## src/rtl/sc_ifu.sv

```systemverilog
// sc_ifu: instruction fetch/issue unit.
// Owns the architectural PC. Fetches one word at a time from imem over a
// req/ack handshake, holds it in a single instruction register (IR) until
// the datapath retires it, then computes the next PC from the control unit's
// pcsource selection. There is no prefetch and no buffering beyond the IR.
module sc_ifu #(
    parameter int                 ADDR_W   = 32,
    parameter logic [ADDR_W-1:0]  RESET_PC = 32'h0000_0000
) (
    input  logic              clk,
    input  logic              resetn,
    output logic              imem_req,
    output logic [ADDR_W-1:0] imem_addr,
    input  logic              imem_ack,
    input  logic [31:0]       imem_rdata,
    output logic [31:0]       inst,
    output logic [11:0]       op,
    output logic              inst_valid,
    output logic [ADDR_W-1:0] pc,
    output logic [ADDR_W-1:0] pc_plus4,
    input  logic              retire,
    input  logic [1:0]        pcsource,
    input  logic [ADDR_W-1:0] reg_target
);

    // FETCH_WAIT is the post-reset idle state; it always moves to FETCH.
    typedef enum logic [1:0] {
        FETCH_WAIT = 2'd0,
        FETCH      = 2'd1,
        ISSUE      = 2'd2
    } state_t;

    state_t            r_state;
    logic              r_req;
    logic              r_valid;
    logic [31:0]       r_inst;
    logic [ADDR_W-1:0] r_pc;

    logic [ADDR_W-1:0] w_pc_plus4;
    logic [ADDR_W-1:0] w_br_offset;
    logic [ADDR_W-1:0] w_next_pc;

    // PC+4 and the sign-extended, word-scaled branch offset; adds wrap mod 2^32.
    assign w_pc_plus4  = r_pc + ADDR_W'(4);
    assign w_br_offset = {{(ADDR_W-18){r_inst[15]}}, r_inst[15:0], 2'b00};

    // Next-PC selection; only consumed when retire is taken in ISSUE.
    always_comb begin
        w_next_pc = w_pc_plus4;
        case (pcsource)
            2'b00:   w_next_pc = w_pc_plus4;
            2'b01:   w_next_pc = w_pc_plus4 + w_br_offset;
            2'b10:   w_next_pc = reg_target & ~ADDR_W'(3);
            2'b11:   w_next_pc = {w_pc_plus4[ADDR_W-1:ADDR_W-4], r_inst[25:0], 2'b00};
            default: w_next_pc = w_pc_plus4;
        endcase
    end

    // Fetch/issue FSM with registered request, valid, IR and PC.
    always_ff @(posedge clk) begin
        if (!resetn) begin
            r_state <= FETCH_WAIT;
            r_req   <= 1'b0;
            r_valid <= 1'b0;
            r_inst  <= 32'h0;
            r_pc    <= RESET_PC;
        end else begin
            case (r_state)
                FETCH_WAIT: begin
                    r_state <= FETCH;
                    r_req   <= 1'b1;
                end
                FETCH: begin
                    // Request stays high with a stable address until ack.
                    if (imem_ack) begin
                        r_inst  <= imem_rdata;
                        r_req   <= 1'b0;
                        r_valid <= 1'b1;
                        r_state <= ISSUE;
                    end
                end
                ISSUE: begin
                    // The IR is held; a stray ack here is ignored.
                    if (retire) begin
                        r_pc    <= w_next_pc;
                        r_valid <= 1'b0;
                        r_req   <= 1'b1;
                        r_state <= FETCH;
                    end
                end
                default: begin
                    r_state <= FETCH_WAIT;
                    r_req   <= 1'b0;
                    r_valid <= 1'b0;
                end
            endcase
        end
    end

    assign imem_req   = r_req;
    assign imem_addr  = r_pc;
    assign inst       = r_inst;
    assign op         = {r_inst[31:26], r_inst[5:0]};
    assign inst_valid = r_valid;
    assign pc         = r_pc;
    assign pc_plus4   = w_pc_plus4;

endmodule

```

## config.mk

```make
export PLATFORM = ihp-sg13g2
export DESIGN_NAME = sc_ifu
export DESIGN_NICKNAME = d
export VERILOG_FILES = /design/src/rtl/sc_ifu.sv
export SDC_FILE = /design/constraint.sdc
export NUM_CORES = 1
export LEC_CHECK = 0
export BUFFER_PORTS_ARGS = -buffer_cell sg13g2_buf_4
export CORE_MARGIN = 20
export CORE_UTILIZATION = 40
export DETAILED_ROUTE_END_ITERATION = 8
export GPL_TIMING_DRIVEN = 0
export MAX_ROUTING_LAYER = Metal4
export PLACE_DENSITY = 0.61
export SETUP_SLACK_MARGIN = 0.4
export SYNTH_ARGS = -nofsm -noshare
export SYNTH_HDL_FRONTEND = slang
export SYNTH_SLANG_ARGS = --single-unit
```

## constraint.sdc

```tcl
create_clock -name clk -period 2.7 [get_ports clk]
set_input_delay 0.135 -clock clk [delete_from_list [all_inputs] [get_ports clk]]
set_output_delay 0.135 -clock clk [all_outputs]
set_load 0.03 [all_outputs]
```

-- Word-level counts from Yosys, hierarchy flattened
Cells that the tools add are included.
- word-level logic and storage cells: 31
- input port bits: 70
- output and inout bits: 142
- register bits: 68
- equal/unequal tests: 7
- add/sub/neg operators: 2
- mux-type cells: 10
- reduce and logical (&&, ||, !) cells: 6
- bitwise logic cells: 1
- operator list (cell ; count):
    32-bit one-hot mux with 4 select lines ; 1
    32-bit by 3-bit adder with 32-bit output (second input constant) ; 1
    32-bit adder ; 1
    2-bit equality test (second input constant) ; 3
    1-bit one-hot mux with 3 select lines ; 2
    2-bit one-hot mux with 3 select lines ; 1
    2-bit AND reduction ; 3
    2-bit by 1-bit equality test with 1-bit output (second input constant) ; 2
    2-bit logical NOT ; 2
    1-bit two-way mux ; 4
    2-bit two-way mux ; 2
    2-bit != test (second input constant) ; 2
    3-bit AND reduction ; 1
    1-bit NOT ; 1

-- Depth between registers and ports, before layout
Gate-level depths: netlist of run 1.
- word-level depth: 3
- mapped depth: 17
- gate-level depth less buffers: 12

-- Worst setup path before layout of run 1
OpenSTA, ideal clock, no wires.
- kind: reg-to-reg
- start: register r_pc[3], in the netlist imem_addr[3]
- end: register r_pc[30], in the netlist imem_addr[30]
- clock period less this slack: 2340 ps
- stages on the path, launching flop included: 16
- data arrival time: 2215 ps
- slack: 360 ps
- library setup time: 126 ps
- cells stage by stage: dfrbpq_1 -> buf_8 -> and3_1 -> buf_8 -> and4_1 -> buf_8 -> nand4_1 -> buf_4 -> nor3_2 -> xnor2_1 -> inv_1 -> nand4_1 -> nor3_1 -> nand4_1 -> and4_1 -> nor3_2
- longest elaborated chain between the ends: 3
- ends and longest elaborated chain (what ; RTL line ; RTL):
    start: declaration ; 37 ; logic [ADDR_W-1:0] r_pc;
    start signal: assignment ; 85 ; r_pc <= w_next_pc;
    32-bit by 3-bit adder with 32-bit output ; 44 ; assign w_pc_plus4 = r_pc + ADDR_W'(4);
    via pc_plus4[27] ; 20 ; output logic [ADDR_W-1:0] pc_plus4,
    32-bit adder ; 52 ; 2'b01: w_next_pc = w_pc_plus4 + w_br_offset;
    32-bit one-hot mux with 4 select lines ; 50 ; case (pcsource)
The timed path passes the listed nets, and every way through them passes these cells.
A chain may end at the register's enable or synchronous reset.

-- Final worst setup path of run 1
- start: register r_pc[3], in the netlist imem_addr[3]
- end: register r_pc[6], in the netlist imem_addr[6]
- longest elaborated chain between the ends: 3
- ends and longest elaborated chain (what ; RTL line):
    32-bit by 3-bit adder with 32-bit output * ; 44
    32-bit adder ; 52
    32-bit one-hot mux with 4 select lines * ; 50
Mark *: on every way between the ends. The rest lies on a longest branch, timed or not.

==> results of run 1 <==
==> worst paths after layout <==
path | from | to | slack [ns] | cells after the start
max | imem_addr[3]$_SDFFE_PN0P_ | imem_addr[6]$_SDFFE_PN0P_ | 0.15 | 28
min | imem_ack | imem_req$_SDFFE_PN0P_ | 0.06 | 3
max reg2reg | imem_addr[3]$_SDFFE_PN0P_ | imem_addr[6]$_SDFFE_PN0P_ | 0.15 | 28
min reg2reg | inst_valid$_SDFFE_PN0P_ | inst_valid$_SDFFE_PN0P_ | 0.31 | 2
==> registers in the layout, indices dropped and copies added (netlist names) <==
name        cells
inst           32
imem_addr      30
imem_req        1
inst_valid      1
r_state         1
==> final cells by class <==
| class | instances | area [sq um] |
|---|---|---|
| fillers | 1668 | 11300 |
| multi-input cells | 687 | 7420 |
| repair buffers | 381 | 4510 |
| flip-flops and latches | 65 | 3190 |
| plain buffers | 143 | 1320 |
| clock buffers | 17 | 749 |
| tie cells | 71 | 515 |
| inverters | 65 | 363 |
| clock inverters | 15 | 81.6 |
==> critical path, delay by kind of cell, from the launching register on <==
| kind | cells | cell delay (ns) |
|---|---|---|
| buffers and inverters | 17 | 1.24 |
| AO/OA/AOI/OAI | 5 | 0.51 |
| flip-flops | 1 | 0.19 |
| multiplexers | 1 | 0.16 |
| AND/OR/NAND/NOR | 5 | 0.35 |
==> power groups by stage <==
| stage | Sequential (W) | Combinational [W] | Clock, W |
|---|---|---|---|
| 5_1_grt | 0.00137 | 0.000533 | 0.00138 |
| 3_5_place_dp | 0.00138 | 0.000471 | 0 |
| 2_1_floorplan | 0.00140 | 0.000237 | 0 |
| 6_report | 0.00136 | 0.000495 | 0.00131 |
| 3_3_place_gp | 0.00138 | 0.000451 | 0 |
| 4_1_cts | 0.00136 | 0.000483 | 0.00133 |
==> timing repair <==
action	in CTS	in global routing
gates resized for setup	47	36
endpoints found under the setup margin	34	33
hold buffers	0	0
pin swaps	54	40
setup buffers	86	39
==> metrics by stage <==
step	hold slack, ns	instance area [sq um]	instances	TNS (ns)	power [W]
finish	0.0594	18100	1444	0	0.00317
global route	0.0433	18100	1444	0	0.00328
CTS	0.0366	17600	1405	0	0.00318
detailed placement	0.299	15900	1287	-3.99	0.00185
global placement	0.299	15500	1231	0	0.00183
floorplan	0.274	12500	1031	0	0.00164
==> cell families after synthesis <==
logic type / share of synthesized area, %
buf+inv: 13.4
simple gates: 28.3
flops: 26.4
mux: 8.33
other cells: 0.121
compound gates: 18.0
xor+xnor: 5.42
==> per-layer routing <==
| metal | track usage, % | vias to the layer above | wire length [microns] |
|---|---|---|---|
| Metal5 | - | - | 0 |
| Metal1 | - | 4181 | - |
| Metal4 | 0.392 | 0 | 2070 |
| Metal2 | 27.6 | 3799 | 19500 |
| Metal3 | 19.6 | 344 | 19200 |
==> placed cells by master, fill, tap and decap left out, drive strengths merged <==
cell type and count:
nor2b 7, or4 6, a22oi 22, tiehi 65
mux2 51, buf 541, nor4 12, or3 5
and2 49, a221oi 24, nand4 22, a21o 12
inv 80, nand2b 21, nand3b 8, nand3 33
and3 9, nor3 30, a21oi 61, tielo 6
xor2 14, or2 12, nor2 87, dfrbpq 65
and4 7, nand2 67, o21ai 95, xnor2 31
mux4 2
==> reports/metrics.yaml, run 1 <==
run_status:
  outcome: "finished, violations left"
  violations: "max-fanout violations"
floorplanning:
  tap_cells: 0
  core_sq_um: 29500
  io_pins: 212
  start_util_pct: 40.9
  die_y_microns: 214
  dieWidth_microns: 214
  die-area_sq_um: 45600
  num_rows: 45
worst_setup_path:
  worst_setup_path_start_kind: "register"
  path_common_cell: "buf_1"
  critPathSlowestCell: "dfrbpq_2"
  end_kind: "register"
  path_class: "register to register"
  cp.arrival_ns: 2.73
  worst-path-max-fanout: 6
  critPathMaxStageDelay_ns: 0.19
  required_ns: 2.88
timing:
  clock_skew_ns: 0.00582
  rsz0062_at_grt: "true"
  worstMarginPinSlew_ns: 0.418
  slew_viol_final: 0
  setup_violations: 0
  period_needed_ns: 2.55
  finalCritPeriodShare_pct: 94.4
  setup_slack_ns: 0.152
  drv_fanout: 1
  max_freq_ghz: 0.392
  relSlewSlack_pct: 83.3
  finalHoldViolCount: 0
clocking:
  cts_root_buffer: "buf_8"
  clock_path_buffers: 2
  cts.htree.levels: 4
  cts_inserted_buffers: 17
  clock_sinks: 65
  cts.clk_slew.worst_paths_ns: 0.03
  cts_tree: "done"
  clk_latency_ns: 0.30
yosys:
  avgSynthCellArea_sq_um: 12.5
  ys_types: 39
  seq_area_frac_synth_pct: 26.4
  synthCells: 962
  synthTopCellsByArea: "dfrbpq_1 (26%), mux2_1 (7.5%), o21ai_1 (7.2%)"
  yosysMostFrequentCell: "buf_1"
  netlist_area_sq_um: 12000
  synth_top_area_cell: "dfrbpq_1"
  synthTopCellsByCount: "buf_1 (117), o21ai_1 (95), nor2_1 (85)"
  synth_ff_type: "dfrbpq_1"
  ys_ff_latch: 65
  synth_top_area_share_pct: 26.4
  ys_warn_count: 1
pwr:
  p_clk_share_pct: 41.3
  p_int_w: 0.00247
  p_per_area_nw_per_um2: 175
  p_seq_share_pct: 43.1
  power.switching_w: 0.000697
  leakagePower_nw: 838
  p_comb_share_pct: 15.6
  vdd_drop_max_uv: 6450
  swShare_pct: 22.0
drt:
  antenna_left: 0
  num_vias: 8324
  wire_per_inst_microns: 28.2
  drt_wl_total_microns: 40800
  vias_per_cell: 5.76
  first_pass_iters: 5
  first_iter_violations: 566
  route.detailed.drc: 0
global_route:
  antenna_found_initial: 0
  grtUsageTotal_pct: 16.2
  grt_pass1_wl_microns: 59400
  grt_pass1_vias: 8157
  grt_overflow_total: 0
  grt_max_degree: 17
placed_design:
  port-buffer-count: 200
  pre_cts_ws_ns: -0.397
  place.gp.congestion: 0.719
  hpwl_microns: 31700
finish:
  areaGrowthSynthToFinish_pct: 50.6
  num-nets-final: 1501
  post-route-util_pct: 61.5
  layout-drive-gt1-share_pct: 22.5
  num_antenna_cells: 0
hold_path:
  worstHoldPathType: "primary input to register"
run:
  drv_cap: 0
Note: power is estimated with default switching activity, not from simulation.
==> run 2, diff against run 1 <==
--- a/config.mk
+++ b/config.mk
@@ -6,6 +6,7 @@
 export NUM_CORES = 1
 export LEC_CHECK = 0
 export BUFFER_PORTS_ARGS = -buffer_cell sg13g2_buf_4
+export CORE_ASPECT_RATIO = 1.5
 export CORE_MARGIN = 20
 export CORE_UTILIZATION = 40
 export DETAILED_ROUTE_END_ITERATION = 8
==> reports/metrics.yaml, run 2 (same netlist as run 1, synthesis figures left out) <==
run_status:
  outcome: "finished, violations left"
  violations: "max-fanout violations"
timing:
  setup_violations: 0
  max_freq_ghz: 0.386
  clock_skew_ns: 0.00660
  rsz0062_at_grt: "true"
  finalHoldViolCount: 0
  slew_viol_final: 0
  finalCritPeriodShare_pct: 96.0
  worstMarginPinSlew_ns: 0.393
  relSlewSlack_pct: 84.3
  period_needed_ns: 2.59
  drv_fanout: 1
  setup_slack_ns: 0.109
run:
  drv_cap: 0
drt:
  drt_wl_total_microns: 40700
  antenna_left: 0
  vias_per_cell: 5.95
  first_pass_iters: 5
  route.detailed.drc: 0
  wire_per_inst_microns: 29.1
  first_iter_violations: 596
  num_vias: 8314
finish:
  post-route-util_pct: 60.4
  final_cell_mix: "buf_1 (227), buf_4 (201), o21ai_1 (95)"
  multi_input_area_sq_um: 7330
  areaGrowthSynthToFinish_pct: 47.1
  largest_reg_flops: 32
  n_fill_cell: 1713
  layout-drive-gt1-share_pct: 21.7
  regArea_sq_um: 3190
  num_antenna_cells: 0
  final_cells: 1397
  final_common_cell: "buf_1"
  num-nets-final: 1454
worst_setup_path:
  r2r_cells: 22
  cp_cell_sequence: "buf_8, buf_16, and3_1, buf_8, nand3_1, buf_1, xnor2_1, buf_2, buf_8, nand3_1, a21o_1, buf_8, a221oi_1, buf_2, o21ai_1, buf_4, buf_8, and3_1, buf_2, o21ai_1, mux2_1, o21ai_1"
  worstReg2RegStart: "imem_addr[3]$_SDFFE_PN0P_"
  cp.arrival_ns: 2.76
  reg2reg_to: "imem_addr[23]$_SDFFE_PN0P_"
  end_kind: "register"
  path_delay_family: "buffers and inverters"
  path_class: "register to register"
  required_ns: 2.87
  worst-path-max-fanout: 6
  worst_setup_path_start_kind: "register"
  path_buf_inv: 11
  r2r_slack_ns: 0.11
  critPathMaxStageDelay_ns: 0.20
  critPathSlowestCell: "mux2_1"
  path_common_cell: "buf_8"
clocking:
  cts_tree: "done"
  cts_root_buffer: "buf_8"
  cts_inserted_buffers: 17
  clock_sinks: 65
  clock_path_buffers: 2
  clk_latency_ns: 0.30
  cts.htree.levels: 4
  holdBufCountCts: 0
  cts.clk_slew.worst_paths_ns: 0.03
placed_design:
  place_inst: 1287
  pre_cts_ws_ns: -0.423
  hpwl_microns: 32500
  port-buffer-count: 200
  place.gp.congestion: 0.686
floorplanning:
  num_rows: 55
  start_util_pct: 41.0
  die-area_sq_um: 45900
  tap_cells: 0
  core_sq_um: 29300
  die_y_microns: 253
  dieWidth_microns: 182
  io_pins: 212
pwr:
  p_int_w: 0.00247
  p_clk_share_pct: 41.7
  swShare_pct: 22.3
  p_comb_share_pct: 15.4
  power.switching_w: 0.000710
  p_seq_share_pct: 42.9
  p_per_area_nw_per_um2: 179
  leakagePower_nw: 842
  vdd_drop_max_uv: 6800
global_route:
  grt_pass1_wl_microns: 59700
  grt_pass1_vias: 7855
  grt_max_degree: 17
  grt_overflow_total: 0
  antenna_found_initial: 0
  grtUsageTotal_pct: 16.3
hold_path:
  worstHoldPathType: "primary input to register"
  min_path_cells: 3
  hold_end: "imem_req$_SDFFE_PN0P_"
  worstHoldStart: "imem_ack"
## run 2: area by class of cell
type                            instances  share of cell area (%)
Clock inverter                         15                   0.461
Timing Repair Buffer                  334                    23.7
Clock buffer                           17                    4.23
Buffer                                143                    7.27
Tie cell                               71                    2.91
Multi-Input combinational cell        687                    41.4
Inverter                               65                    2.06
Sequential cell                        65                    18.0
## run 2: what timing repair did
action / 4_1_cts / 5_1_grt
hold endpoints to repair: 0 / 0
pin swaps: 43 / 27
endpoints found under the setup margin: 37 / 29
resized for setup: 47 / 17
setup buffers: 63 / 15
## run 2: worst max path at each step
stage | start | to | slack (ns) | cells past startpoint
floorplan | imem_addr[3]$_SDFFE_PN0P_ | imem_addr[31]$_SDFFE_PN0P_ | 0.43 | 15
global placement | imem_addr[2]$_SDFFE_PN0P_ | imem_addr[23]$_SDFFE_PN0P_ | 0.17 | 16
detailed placement | imem_addr[3]$_SDFFE_PN0P_ | imem_addr[30]$_SDFFE_PN0P_ | -0.42 | 21
CTS | imem_addr[2]$_SDFFE_PN0P_ | imem_addr[23]$_SDFFE_PN0P_ | 0.24 | 19
global route | imem_addr[3]$_SDFFE_PN0P_ | imem_addr[17]$_SDFFE_PN0P_ | -0.03 | 22
finish | imem_addr[3]$_SDFFE_PN0P_ | imem_addr[23]$_SDFFE_PN0P_ | 0.11 | 22
## run 2: layer usage
layer | wire [microns] | global-route usage (%)
Metal5 | 0 | -
Metal4 | 3280 | 0.954
Metal3 | 16200 | 16.5
Metal2 | 21300 | 31.4
## run 2: worst min-delay path: cells and delay by family
| family | cells | cell delay [ns] |
|---|---|---|
| AOI/OAI and AO/OA | 1 | 0.05 |
| buffers and inverters | 1 | 0.07 |
| and+or+nand+nor | 1 | 0.07 |
## run 2: per-stage QoR
step / hold slack [ns] / setup TNS (ns) / power (W) / instance area [sq um]
final: 0.0656 / 0 / 0.00318 / 17700
after global routing: 0.0461 / -0.0605 / 0.00329 / 17700
after CTS: 0.0323 / 0 / 0.00320 / 17500
after detailed placement: 0.302 / -4.32 / 0.00185 / 15900
after global placement: 0.298 / 0 / 0.00183 / 15500
after floorplan: 0.274 / 0 / 0.00164 / 12500
## run 2: power groups by stage
stage                     Sequential [W]  Combinational, W  Clock [W]
after global placement           0.00138          0.000454          0
after CTS                        0.00136          0.000485    0.00135
after detailed placement         0.00138          0.000474          0
final                            0.00136          0.000490    0.00133
after floorplan                  0.00140          0.000237          0
after global routing             0.00137          0.000530    0.00139
